==> src/rtl/ram_sweep_initiator_if.sv <==
// Request/response bus between the sweep initiator and a single-port RAM.
// One request outstanding; read data returns on rsp_valid.
interface ram_sweep_initiator_if #(
   parameter int unsigned ADDR_W = 8,
   parameter int unsigned DATA_W = 8
);
   logic              req_valid;
   logic              req_ready;
   logic              req_write;
   logic [ADDR_W-1:0] Addr;
   logic [DATA_W-1:0] Data;
   logic              rsp_valid;
   logic [DATA_W-1:0] rsp_data;

   modport master (
      output req_valid, req_write, Addr, Data,
      input  req_ready, rsp_valid, rsp_data
   );

   modport slave (
      input  req_valid, req_write, Addr, Data,
      output req_ready, rsp_valid, rsp_data
   );
endinterface

==> src/rtl/ram_sweep_initiator.sv <==
// ram_sweep_initiator: writes data(a)=a^SEED to 0..MAX_ADDR, reads back, counts mismatches.
// Define RAM_SWEEP_ASSERT_EN to compile in bus protocol assertions.
module ram_sweep_initiator #(
   parameter int unsigned       ADDR_W   = 8,
   parameter int unsigned       DATA_W   = 8,
   parameter logic [ADDR_W-1:0] MAX_ADDR = ADDR_W'(8'hFF),
   parameter logic [DATA_W-1:0] SEED     = DATA_W'(8'hA5)
) (
   input  logic                  clk,
   input  logic                  rst,
   input  logic                  start_i,
   output logic                  busy_o,
   output logic                  done_o,
   output logic                  pass_o,
   output logic [7:0]            err_count_o,
   ram_sweep_initiator_if.master bus
);

   typedef enum logic [2:0] {
      S_IDLE,
      S_WR,
      S_RD_REQ,
      S_RD_WAIT,
      S_FIN
   } state_e;

   state_e            state_q, state_d;
   logic [ADDR_W-1:0] addr_q, addr_d;
   logic [DATA_W-1:0] data_q, data_d;
   logic [7:0]        err_q, err_d;
   logic              busy_q, busy_d;
   logic              done_q, done_d;
   logic              pass_q, pass_d;
   logic              vld_q, vld_d;
   logic              wr_q, wr_d;

   function automatic logic [DATA_W-1:0] pattern(
      input logic [ADDR_W-1:0] a
   );
      return DATA_W'(a) ^ SEED;
   endfunction

   logic last_addr;
   logic rsp_bad;

   assign last_addr = (addr_q == MAX_ADDR);
   assign rsp_bad   = (bus.rsp_data != pattern(addr_q));

   always_comb begin
      state_d = state_q;
      addr_d  = addr_q;
      data_d  = data_q;
      err_d   = err_q;
      busy_d  = busy_q;
      done_d  = 1'b0;
      pass_d  = pass_q;
      vld_d   = vld_q;
      wr_d    = wr_q;

      unique case (state_q)
         S_IDLE: begin
            if (start_i) begin
               state_d = S_WR;
               addr_d  = '0;
               data_d  = pattern('0);
               err_d   = '0;
               pass_d  = 1'b0;
               busy_d  = 1'b1;
               vld_d   = 1'b1;
               wr_d    = 1'b1;
            end
         end

         S_WR: begin
            if (vld_q && bus.req_ready) begin
               if (last_addr) begin
                  state_d = S_RD_REQ;
                  addr_d  = '0;
                  data_d  = '0;
                  wr_d    = 1'b0;
               end else begin
                  addr_d = addr_q + 1'b1;
                  data_d = pattern(addr_q + 1'b1);
               end
            end
         end

         S_RD_REQ: begin
            if (bus.req_ready) begin
               state_d = S_RD_WAIT;
               vld_d   = 1'b0;
            end
         end

         S_RD_WAIT: begin
            if (bus.rsp_valid) begin
               if (rsp_bad && (err_q != 8'hFF)) begin
                  err_d = err_q + 8'd1;
               end
               if (last_addr) begin
                  state_d = S_FIN;
               end else begin
                  state_d = S_RD_REQ;
                  addr_d  = addr_q + 1'b1;
                  vld_d   = 1'b1;
               end
            end
         end

         // err_q is final here, so pass and done land together
         S_FIN: begin
            state_d = S_IDLE;
            done_d  = 1'b1;
            pass_d  = (err_q == 8'd0);
            busy_d  = 1'b0;
         end

         default: begin
            state_d = S_IDLE;
         end
      endcase
   end

   always_ff @(posedge clk) begin
      if (rst) begin
         state_q <= S_IDLE;
         addr_q  <= '0;
         data_q  <= '0;
         err_q   <= '0;
         busy_q  <= 1'b0;
         done_q  <= 1'b0;
         pass_q  <= 1'b0;
         vld_q   <= 1'b0;
         wr_q    <= 1'b0;
      end else begin
         state_q <= state_d;
         addr_q  <= addr_d;
         data_q  <= data_d;
         err_q   <= err_d;
         busy_q  <= busy_d;
         done_q  <= done_d;
         pass_q  <= pass_d;
         vld_q   <= vld_d;
         wr_q    <= wr_d;
      end
   end

   assign busy_o        = busy_q;
   assign done_o        = done_q;
   assign pass_o        = pass_q;
   assign err_count_o   = err_q;
   assign bus.req_valid = vld_q;
   assign bus.req_write = wr_q;
   assign bus.Addr      = addr_q;
   assign bus.Data      = data_q;

`ifdef RAM_SWEEP_ASSERT_EN
   a_addr_range: assert property (
      @(posedge clk) disable iff (rst)
      bus.req_valid |-> (bus.Addr <= MAX_ADDR)
   ) else $error("ram_sweep: Addr beyond MAX_ADDR");

   a_req_hold: assert property (
      @(posedge clk) disable iff (rst)
      (bus.req_valid && !bus.req_ready) |=>
         ($stable({bus.Addr, bus.Data, bus.req_write}) && bus.req_valid)
   ) else $error("ram_sweep: request changed or dropped while stalled");

   a_rsp_state: assert property (
      @(posedge clk) disable iff (rst)
      bus.rsp_valid |-> (state_q == S_RD_WAIT)
   ) else $error("ram_sweep: rsp_valid outside RD_WAIT");
`else
   // no protocol assertions in this build; datapath is unchanged
`endif

endmodule
==> src/flat_wrapper.sv <==
// flat-port wrapper written by rule: the top's interface ports become plain ports
module ram_sweep_initiator_flat 
#(
   parameter int unsigned       ADDR_W   = 8,
   parameter int unsigned       DATA_W   = 8,
   parameter logic [ADDR_W-1:0] MAX_ADDR = ADDR_W'(8'hFF),
   parameter logic [DATA_W-1:0] SEED     = DATA_W'(8'hA5)
)
  (clk, rst, start_i, busy_o, done_o, pass_o, err_count_o, bus_req_valid, bus_req_write, bus_Addr, bus_Data, bus_req_ready, bus_rsp_valid, bus_rsp_data);
  ram_sweep_initiator_if #(.ADDR_W(ADDR_W), .DATA_W(DATA_W)) bus_i ();
  input  logic clk;
  input  logic rst;
  input  logic start_i;
  output logic busy_o;
  output logic done_o;
  output logic pass_o;
  output logic [7:0] err_count_o;
  output wire logic [$bits(bus_i.req_valid)-1:0] bus_req_valid;
  output wire logic [$bits(bus_i.req_write)-1:0] bus_req_write;
  output wire logic [$bits(bus_i.Addr)-1:0] bus_Addr;
  output wire logic [$bits(bus_i.Data)-1:0] bus_Data;
  input wire logic [$bits(bus_i.req_ready)-1:0] bus_req_ready;
  input wire logic [$bits(bus_i.rsp_valid)-1:0] bus_rsp_valid;
  input wire logic [$bits(bus_i.rsp_data)-1:0] bus_rsp_data;
  assign bus_req_valid = bus_i.req_valid;
  assign bus_req_write = bus_i.req_write;
  assign bus_Addr = bus_i.Addr;
  assign bus_Data = bus_i.Data;
  assign bus_i.req_ready = bus_req_ready;
  assign bus_i.rsp_valid = bus_rsp_valid;
  assign bus_i.rsp_data = bus_rsp_data;
  ram_sweep_initiator #(.ADDR_W(ADDR_W), .DATA_W(DATA_W), .MAX_ADDR(MAX_ADDR), .SEED(SEED)) u_core (.clk(clk), .rst(rst), .start_i(start_i), .busy_o(busy_o), .done_o(done_o), .pass_o(pass_o), .err_count_o(err_count_o), .bus(bus_i));
endmodule
==> config.mk <==
export PLATFORM = asap7
export DESIGN_NAME = ram_sweep_initiator_flat
export DESIGN_NICKNAME = d
export VERILOG_FILES = /design/src/rtl/ram_sweep_initiator_if.sv /design/src/rtl/ram_sweep_initiator.sv /design/src/flat_wrapper.sv
export SDC_FILE = /design/constraint.sdc
export NUM_CORES = 1
export LEC_CHECK = 0
export BUFFER_PORTS_ARGS = -buffer_cell BUFx3_ASAP7_75t_R
export CELL_PAD_IN_SITES_DETAIL_PLACEMENT = 1
export CELL_PAD_IN_SITES_GLOBAL_PLACEMENT = 2
export CORE_MARGIN = 1.2
export CORE_UTILIZATION = 32
export CORNER = TC
export DETAILED_ROUTE_END_ITERATION = 8
export PLACE_DENSITY_LB_ADDON = 0.1
export SYNTH_ARGS = -nofsm -noshare
export SYNTH_HDL_FRONTEND = slang
export SYNTH_SLANG_ARGS = --single-unit
==> constraint.sdc <==
# times in ps, capacitances in fF
create_clock -name clk -period 280 [get_ports clk]
set_clock_uncertainty 10 [all_clocks]
set_input_delay 42 -clock clk [delete_from_list [all_inputs] [get_ports clk]]
set_output_delay 42 -clock clk [all_outputs]
set_load 5 [all_outputs]
# Yosys cells after proc, flatten, opt, wreduce, memory -nomap -nowiden
# Index checks and enable logic that the tools add are counted.
# op_classes
addsub	2
n_eq_ne	14
muxes	32
n_bitwise	2
reduce_logical	16
# op_table
operator	count
$mux W8	10
$pmux W8 S2	2
$pmux W8 S3	1
$mux W3	6
$add A8 B1 Y8 const B	2
$reduce_and A5 Y1	3
$pmux W3 S4	1
$eq A8 B8 Y1 const B	1
$logic_not A8 Y1	1
$mux W1	8
$ne A2 B2 Y1 const B	4
$ne A8 B8 Y1	1
$ne A8 B8 Y1 const B	1
$not A4 Y4	2
$reduce_and A4 Y1	2
$eq A3 B2 Y1 const B	2
$ne A2 B1 Y1 const B	3
$pmux W1 S2	3
$reduce_bool A2 Y1	3
$reduce_bool A3 Y1	2
$eq A3 B1 Y1 const B	1
$eq A3 B3 Y1 const B	1
$logic_not A3 Y1	1
$pmux W1 S3	1
other kinds (3)	4
# totals
reg_bits	32

# Logic depth before layout (Yosys ltp)
# Gate-level depths: netlist (run 1).
# depth
depth_word	6
mapped_depth	8
ltp_nobuf	5

# Worst setup path after synthesis (run 1)
# Ideal clock, no wire load.
# synth_path
path_kind	reg-to-reg
from	reg u_core.err_q[1], in the netlist u_core.err_count_o[1]
to	reg u_core.err_q[1], in the netlist u_core.err_count_o[1]
setup_ps	6.8
t_arrival_ps	269.1
required_time_ps	263.2
setup_slack_ps	-5.8
stages_incl_launch_ff	6
n_path_buf	0
cell_sequence	DFFHQNx1 > OR3x1 > OR4x1 > OR3x1 > AO21x1 > AO33x2
# synth_via
elab_chain_len	4
word_cells_on_any_way	8
# synth_rtl
element	line_no	text
start, declared	ram_sweep_initiator.sv:30	logic [7:0] err_q, err_d;
start signal, assigned	ram_sweep_initiator.sv:139	err_q <= err_d;
$add A8 B1 Y8 or $ne A8 B8 Y1 (tied branches)	ram_sweep_initiator.sv:98, ram_sweep_initiator.sv:97	
$mux W8 or $logic_and A1 B1 Y1 (tied branches)	ram_sweep_initiator.sv:97	if (rsp_bad && (err_q != 8'hFF)) begin
$mux W8 or $ne A2 B1 Y1 (tied branches)	n/a	
$pmux W8 S2 or $reduce_and A4 Y1 (tied branches)	n/a	
# Several ways; a longest one is shown, not always the timed one. The select of a mux whose other input is x is not followed.
# A chain may end at the register's enable or synchronous reset.

# Worst setup path after layout (run 1)
# layout_path
from	reg u_core.state_q[1]
to	reg u_core.state_q[2]
# layout_via
elab_chain_len	3
word_cells_on_any_way	11
# layout_rtl
element	line_no	text
start, declared	ram_sweep_initiator.sv:27	state_e state_q, state_d;
start signal, assigned	ram_sweep_initiator.sv:136	state_q <= state_d;
$eq A3 B1 Y1 (tied with other cells)	ram_sweep_initiator.sv:60	unique case (state_q)
$ne A2 B1 Y1 (no line) or $ne A2 B2 Y1 (tied branches)	n/a	
$reduce_and A5 Y1 (no line)	n/a	
# Several ways; a longest one is shown, not always the timed one.

==> flow_summary.json, run 1 <==
{
  "status": "completed",
  "grt_use_m4_pct": 1.353,
  "async_flop_share_pct": 0,
  "power_leakage_nw": 38.07,
  "reg2reg_slack_ps": 6,
  "holdCritStartpoint": "rst",
  "drive_above_1_share_pct": 45.66,
  "crit_arrival_ps": 303,
  "holdPathEnd": "u_core.bus.Data[0]",
  "worstMarginPinSlew_ps": 71.09,
  "clk_transition_reported_paths_ps": 35,
  "cts_post_setup_buffers_inserted": 0,
  "gp_congestion": 0.5583,
  "area_delta_synth_final_pct": 31.36,
  "ios": 42,
  "finalHoldViolCount": 0,
  "grt_max_degree": 22,
  "gr-max-usage-layer": "M2",
  "routed_wl_um": 727,
  "clockBufferDepth": 2,
  "min_path_type": "primary input to register",
  "grt_overflow": 0,
  "dpl.hpwl_um": 579.8,
  "drc_errors": 0,
  "insertion_delay_ps": 52,
  "ir_drop_uv": 1935,
  "clock-sinks": 32,
  "drtIter0Drc": 50,
  "grtUsagem2_pct": 15.72,
  "grt_pass1_wl_mm": 1.161,
  "antenna_left": 0,
  "syn_nets": 245,
  "wl_per_cell_um": 1.918,
  "die_h_um": 11.89,
  "tns_ps": 0,
  "die_w_um": 11.89,
  "rr_worst_depth": 6,
  "synth_area_leaders": "DFFHQNx1 (32%), INVx1 (6.1%), AND2x2 (5.5%), AO32x1 (4.5%), AND3x1 (3.6%)",
  "rows": 34,
  "yosysSeqAreaShare_pct": 32.37,
  "num_antenna_cells": 0,
  "h-tree-depth": 2,
  "gr-usage-all-layers_pct": 6.502,
  "ys_types": 35,
  "fmax_mhz": 3647,
  "dieArea_sq_um": 141.4,
  "cts-hold-fix-buffers": 0,
  "min_period_over_period_pct": 97.93,
  "cts_root_buf": "BUFx2",
  "drv_cap": 0,
  "via_per_inst": 6.435,
  "fin_nets": 323,
  "rsz0062_at_grt": "true",
  "vias": 2439,
  "max_slew_margin_pct": 77.79,
  "r2r_end": "u_core.state_q[2]",
  "cts_tree": "built",
  "power.density_nw_per_um2": 8146,
  "cts_buffers": 5,
  "grt_pass1_vias": 2372,
  "core_sq_um": 86.26,
  "whs_ps": 1.772,
  "yosysTopAreaCellShare_pct": 32.37,
  "ys.flop_type": "DFFHQNx1",
  "ys_warn_count": 1,
  "setup_viol": 0,
  "stdcell_area_sq_um": 37.86,
  "criticalPathCategory": "register to register",
  "startpoint_type": "register",
  "fin_crit_ps": 274.2,
  "start_util_pct": 33.42,
  "grt_use_m3_pct": 12.42,
  "drv_slew": 0,
  "critical_path.max_fanout": 7,
  "dr.pass1.iters": 2,
  "postCtsResizedCells": 0,
  "power_w": 0.0003085,
  "yosys.area.top_type": "DFFHQNx1",
  "r2r_start": "u_core.state_q[1]",
  "crit_path_end_kind": "register",
  "cp.required_ps": 309,
  "syn_area_sq_um": 28.83,
  "netlist_instances": 232,
  "syn_avg_cell_area_sq_um": 0.1242,
  "placed_area_sq_um": 37.11,
  "min_path_cells": 2,
  "portBuffers": 41,
  "ys_ff_latch": 32
}
-- area by class of cell --
class / count / area [sq um]
clock buffers: 7 / 0.5978
clock inverters: 1 / 0.07290
fillers: 614 / 48.39
inverters: 40 / 1.750
multi-input cells: 150 / 16.87
flip-flops and latches: 32 / 9.331
well taps: 68 / 1.983
repair buffers: 81 / 7.261
-- power breakdown --
group          total (W)  switching, W  internal (W)  leakage [nW]
sequential      0.000144    0.00000374      0.000141          7.09
clock          0.0000818     0.0000492     0.0000326         0.691
combinational  0.0000823     0.0000428     0.0000395          30.3
-- worst max path at each step --
stage	startpoint	to	slack [ps]
after floorplan	u_core.bus.Addr[3]	u_core.bus.Addr[3]	-2
after global placement	u_core.bus.Addr[2]	u_core.state_q[1]	7
after detailed placement	u_core.bus.Addr[2]	u_core.state_q[1]	4
after CTS	u_core.state_q[1]	u_core.state_q[2]	5
after global routing	u_core.state_q[0]	u_core.err_count_o[5]	-2
final	u_core.state_q[1]	u_core.state_q[2]	6
-- sequential cells by signal, indices dropped and copies added, names as in the netlist --
signal,count
u_core.bus.Addr,8
u_core.bus.Data,8
u_core.bus.req_valid,1
u_core.bus.req_write,1
u_core.busy_o,1
u_core.done_o,1
u_core.err_count_o,8
u_core.pass_o,1
u_core.state_q,3
-- logic make-up after synthesis --
group                  after synthesis  share of synthesized area, %
AO/OA/AOI/OAI                       56                         25.14
XOR/XNOR                            10                         5.564
buffers and inverters               50                         9.105
AND/OR/NAND/NOR                     84                         27.82
flip-flops                          32                         32.37
-- synth_stat cells (all sizes together) (4+ instances only) --
| cell | instances |
|---|---|
| INV | 40 |
| DFFHQN | 32 |
| AND2 | 18 |
| AND3 | 12 |
| OR3 | 12 |
| AO32 | 11 |
| NAND2 | 11 |
| AO21 | 10 |
| BUF | 10 |
| OA21 | 9 |
| AND4 | 7 |
| NOR2 | 7 |
| XNOR2 | 5 |
| XOR2 | 5 |
| OAI21 | 4 |
| OR2 | 4 |
| OR4 | 4 |
-- layer usage --
layer | wire length, um | share of wire (%)
M3 | 327 | 45
M2 | 323 | 44
M7 | 0 | 0
M5 | 31 | 4.3
M6 | 0 | 0
M4 | 45 | 6.2
-- through the flow --
step           utilization (%)  setup WS, ps  cells
2_1_floorplan                -        -2.134    232
3_3_place_gp             43.02         6.922    370
3_5_place_dp             43.02         3.941    370
4_1_cts                  43.80         5.007    378
5_1_grt                  43.90        -1.986    379
6_report                 43.90         5.804    379
-- critical path, cell delays in order, from the launching register on --
cell and delay [ps]:
DFFHQNx1 82, BUFx3 30, NAND2x1 8, OA211x2 35, OA21x2 34, OR5x1 50, INVx1 10
-- placed cells by master (no fill, tap or decap), types with 4 or more instances in the layout --
cell type / netlist / final
AND2x2: 18 / 18
AND3x1: 12 / 12
AND4x1: 7 / 7
AO21x1: 10 / 10
AO32x1: 11 / 11
BUFx2: 6 / 5
BUFx3: 2 / 78
DFFHQNx1: 32 / 32
INVx1: 40 / 40
NAND2x1: 11 / 11
NOR2x1: 5 / 5
OA21x2: 9 / 9
OAI21x1: 4 / 4
OR2x2: 4 / 4
OR3x1: 12 / 12
OR4x1: 4 / 4
XNOR2x2: 5 / 5
XOR2x2: 5 / 5
(Power assumes the default switching activity.)
==> run 2: changes to the inputs <==
--- a/config.mk
+++ b/config.mk
@@ -9,10 +9,10 @@
 export CELL_PAD_IN_SITES_DETAIL_PLACEMENT = 1
 export CELL_PAD_IN_SITES_GLOBAL_PLACEMENT = 2
 export CORE_MARGIN = 1.2
-export CORE_UTILIZATION = 32
+export CORE_UTILIZATION = 38
 export CORNER = TC
 export DETAILED_ROUTE_END_ITERATION = 8
-export PLACE_DENSITY_LB_ADDON = 0.1
+export PLACE_DENSITY = 0.93
 export SYNTH_ARGS = -nofsm -noshare
 export SYNTH_HDL_FRONTEND = slang
 export SYNTH_SLANG_ARGS = --single-unit
==> constraint.sdc (replaced) <==
# times in ps, capacitances in fF
create_clock -name clk -period 340 [get_ports clk]
set_clock_uncertainty 10 [all_clocks]
set_input_delay 51 -clock clk [delete_from_list [all_inputs] [get_ports clk]]
set_output_delay 51 -clock clk [all_outputs]
set_load 5 [all_outputs]
==> run 2 against run 1 <==
Global-route usage grew 0.14 points. Cell area down 8.3%. Count of clock-buffer cells in the layout is the same. Setup slack better by 21 ps. Die area down 13%.
==> flow_summary.json, run 2 (same netlist as run 1, synthesis figures left out) <==
{
  "status": "completed",
  "h-tree-depth": 2,
  "core_sq_um": 72.32,
  "drc_errors": 0,
  "p_seq_share_pct": 48.5,
  "min_period_over_period_pct": 92.03,
  "power_leakage_nw": 32.06,
  "cts_buffers": 5,
  "area_delta_synth_final_pct": 20.43,
  "die_h_um": 11.11,
  "cts_post_setup_buffers_inserted": 0,
  "wl_per_cell_um": 1.900,
  "r2r_end": "u_core.bus.Addr[5]",
  "cts_root_buf": "BUFx2",
  "dieArea_sq_um": 123.4,
  "power.density_nw_per_um2": 7070,
  "rsz0062_at_grt": "false",
  "multi_input_comb_area_sq_um": 16.87,
  "worstPathCellList": "OR5x1 -> NOR2x2 -> AO221x1 -> NOR2x2 -> AO32x1",
  "ir_drop_uv": 1604,
  "combPwrFrac_pct": 23.9,
  "criticalPathCategory": "register to register",
  "critPathMaxStageDelay_ps": 80,
  "mostFrequentLayoutCells": "BUFx3 (49), INVx1 (40), DFFHQNx1 (32), AND2x2 (18)",
  "postCtsResizedCells": 0,
  "max_slew_margin_pct": 68.09,
  "layout.cells.non_filler": 341,
  "crit_arrival_ps": 353,
  "cts_tree": "built",
  "register_area_sq_um": 9.331,
  "num_antenna_cells": 0,
  "fillerInstances": 501,
  "finalHoldViolCount": 0,
  "crit_path_end_kind": "register",
  "grt_pass1_vias": 2215,
  "startpoint_type": "register",
  "place_inst": 333,
  "cp_common_cell": "NOR2x2",
  "clk_transition_reported_paths_ps": 35,
  "p_sw_share_pct": 31.43,
  "whs_ps": 9.954,
  "drive_above_1_share_pct": 39.43,
  "fin_ws_ps": 27.08,
  "top_layer": "M5",
  "clock-sinks": 32,
  "grt_overflow": 0,
  "antenna_left": 0,
  "fin_nets": 291,
  "vias": 2235,
  "drtIter0Drc": 54,
  "gp_congestion": 0.5421,
  "via_per_inst": 6.554,
  "route.m4.wl_um": 34,
  "pre_cts_slack_ps": 33.97,
  "ios": 42,
  "crit_start": "u_core.bus.Addr[1]",
  "fin_crit_ps": 312.9,
  "dr.pass1.iters": 4,
  "insertion_delay_ps": 54,
  "gr-usage-all-layers_pct": 6.639,
  "start_util_pct": 39.86,
  "routed_wl_um": 648,
  "rows": 31,
  "drv_cap": 0,
  "final_common_cell": "BUFx3",
  "grt_max_degree": 22,
  "p_sw_w": 0.00007714,
  "cp.required_ps": 380,
  "clockBufferDepth": 2,
  "tns_ps": 0,
  "drv_slew": 0,
  "critical_path.max_fanout": 11,
  "r2r_start": "u_core.bus.Addr[1]",
  "crit_path_end": "u_core.bus.Addr[5]",
  "cts-hold-fix-buffers": 0,
  "m3_length_um": 303,
  "reg2reg_slack_ps": 27,
  "die_w_um": 11.11,
  "fmax_mhz": 3196,
  "min_path_type": "primary input to register",
  "p_int_w": 0.0001683,
  "grt_pass1_wl_mm": 1.051,
  "routedLengthm2_um": 278,
  "cpMaxStageDelayCell": "DFFHQNx1",
  "dpl.hpwl_um": 515,
  "portBuffers": 41,
  "worstMarginPinSlew_ps": 102.1,
  "pwr-share-clk_pct": 27.6,
  "setup_viol": 0,
  "rr_worst_depth": 5
}
==> run 2: cell count changes in the layout (fill, tap and decap cells not counted) <==
| cell | before | now |
|---|---|---|
| BUFx3 | 78 | 49 |
| BUFx6f | 3 | 0 |
==> run 2: critical path: cells and delay by family (launching register included) <==
| family | cells | cell delay [ps] |
|---|---|---|
| compound gates | 2 | 105 |
| flops | 1 | 80 |
| simple gates | 3 | 111 |
==> run 2: cell type report <==
type | count | area share [%]
Clock inverter | 1 | 0.2100
Multi-Input combinational cell | 150 | 48.59
Sequential cell | 32 | 26.88
Clock buffer | 7 | 1.722
Tap cell | 62 | 5.208
Timing Repair Buffer | 49 | 12.35
Inverter | 40 | 5.040
==> run 2: worst min path at each step <==
| stage | start | endpoint | slack [ps] | depth (start not counted) |
|---|---|---|---|---|
| CTS | rst | u_core.bus.Addr[2] | 9 | 2 |
| global placement | u_core.bus.Data[0] | u_core.bus.Data[0] | 50 | 1 |
| floorplan | u_core.bus.Data[0] | u_core.bus.Data[0] | 46 | 1 |
| global route | rst | u_core.bus.Addr[2] | 8 | 2 |
| finish | rst | u_core.bus.Addr[2] | 10 | 2 |
| detailed placement | u_core.bus.Data[0] | u_core.bus.Data[0] | 50 | 1 |
==> run 2: metrics by stage <==
| stage | util [%] | total power (W) | area [sq um] |
|---|---|---|---|
| 5_1_grt | 48.00 | 0.0002537 | 34.72 |
| 6_report | 48.00 | 0.0002455 | 34.72 |
| 4_1_cts | 48.00 | 0.0002469 | 34.72 |
| 2_1_floorplan | - | 0.0001695 | 28.82 |
| 3_3_place_gp | 47.08 | 0.0001827 | 34.04 |
| 3_5_place_dp | 47.08 | 0.0001829 | 34.04 |
==> run 2: metal layers <==
layer  vias up  global-route usage, %
M6           0                      0
M5           0                  2.707
M2        1205                  15.14
M7           -                      0
M4          31                  1.830
M1         910                      -
M3          89                  12.65
==> run 2: power groups by stage <==
stage	Combinational (W)	Clock, W	Sequential [W]
detailed placement	0.0000587	0	0.000124
floorplan	0.0000460	0	0.000123
global route	0.0000614	0.0000728	0.000119
finish	0.0000585	0.0000678	0.000119
global placement	0.0000586	0	0.000124
CTS	0.0000589	0.0000687	0.000119
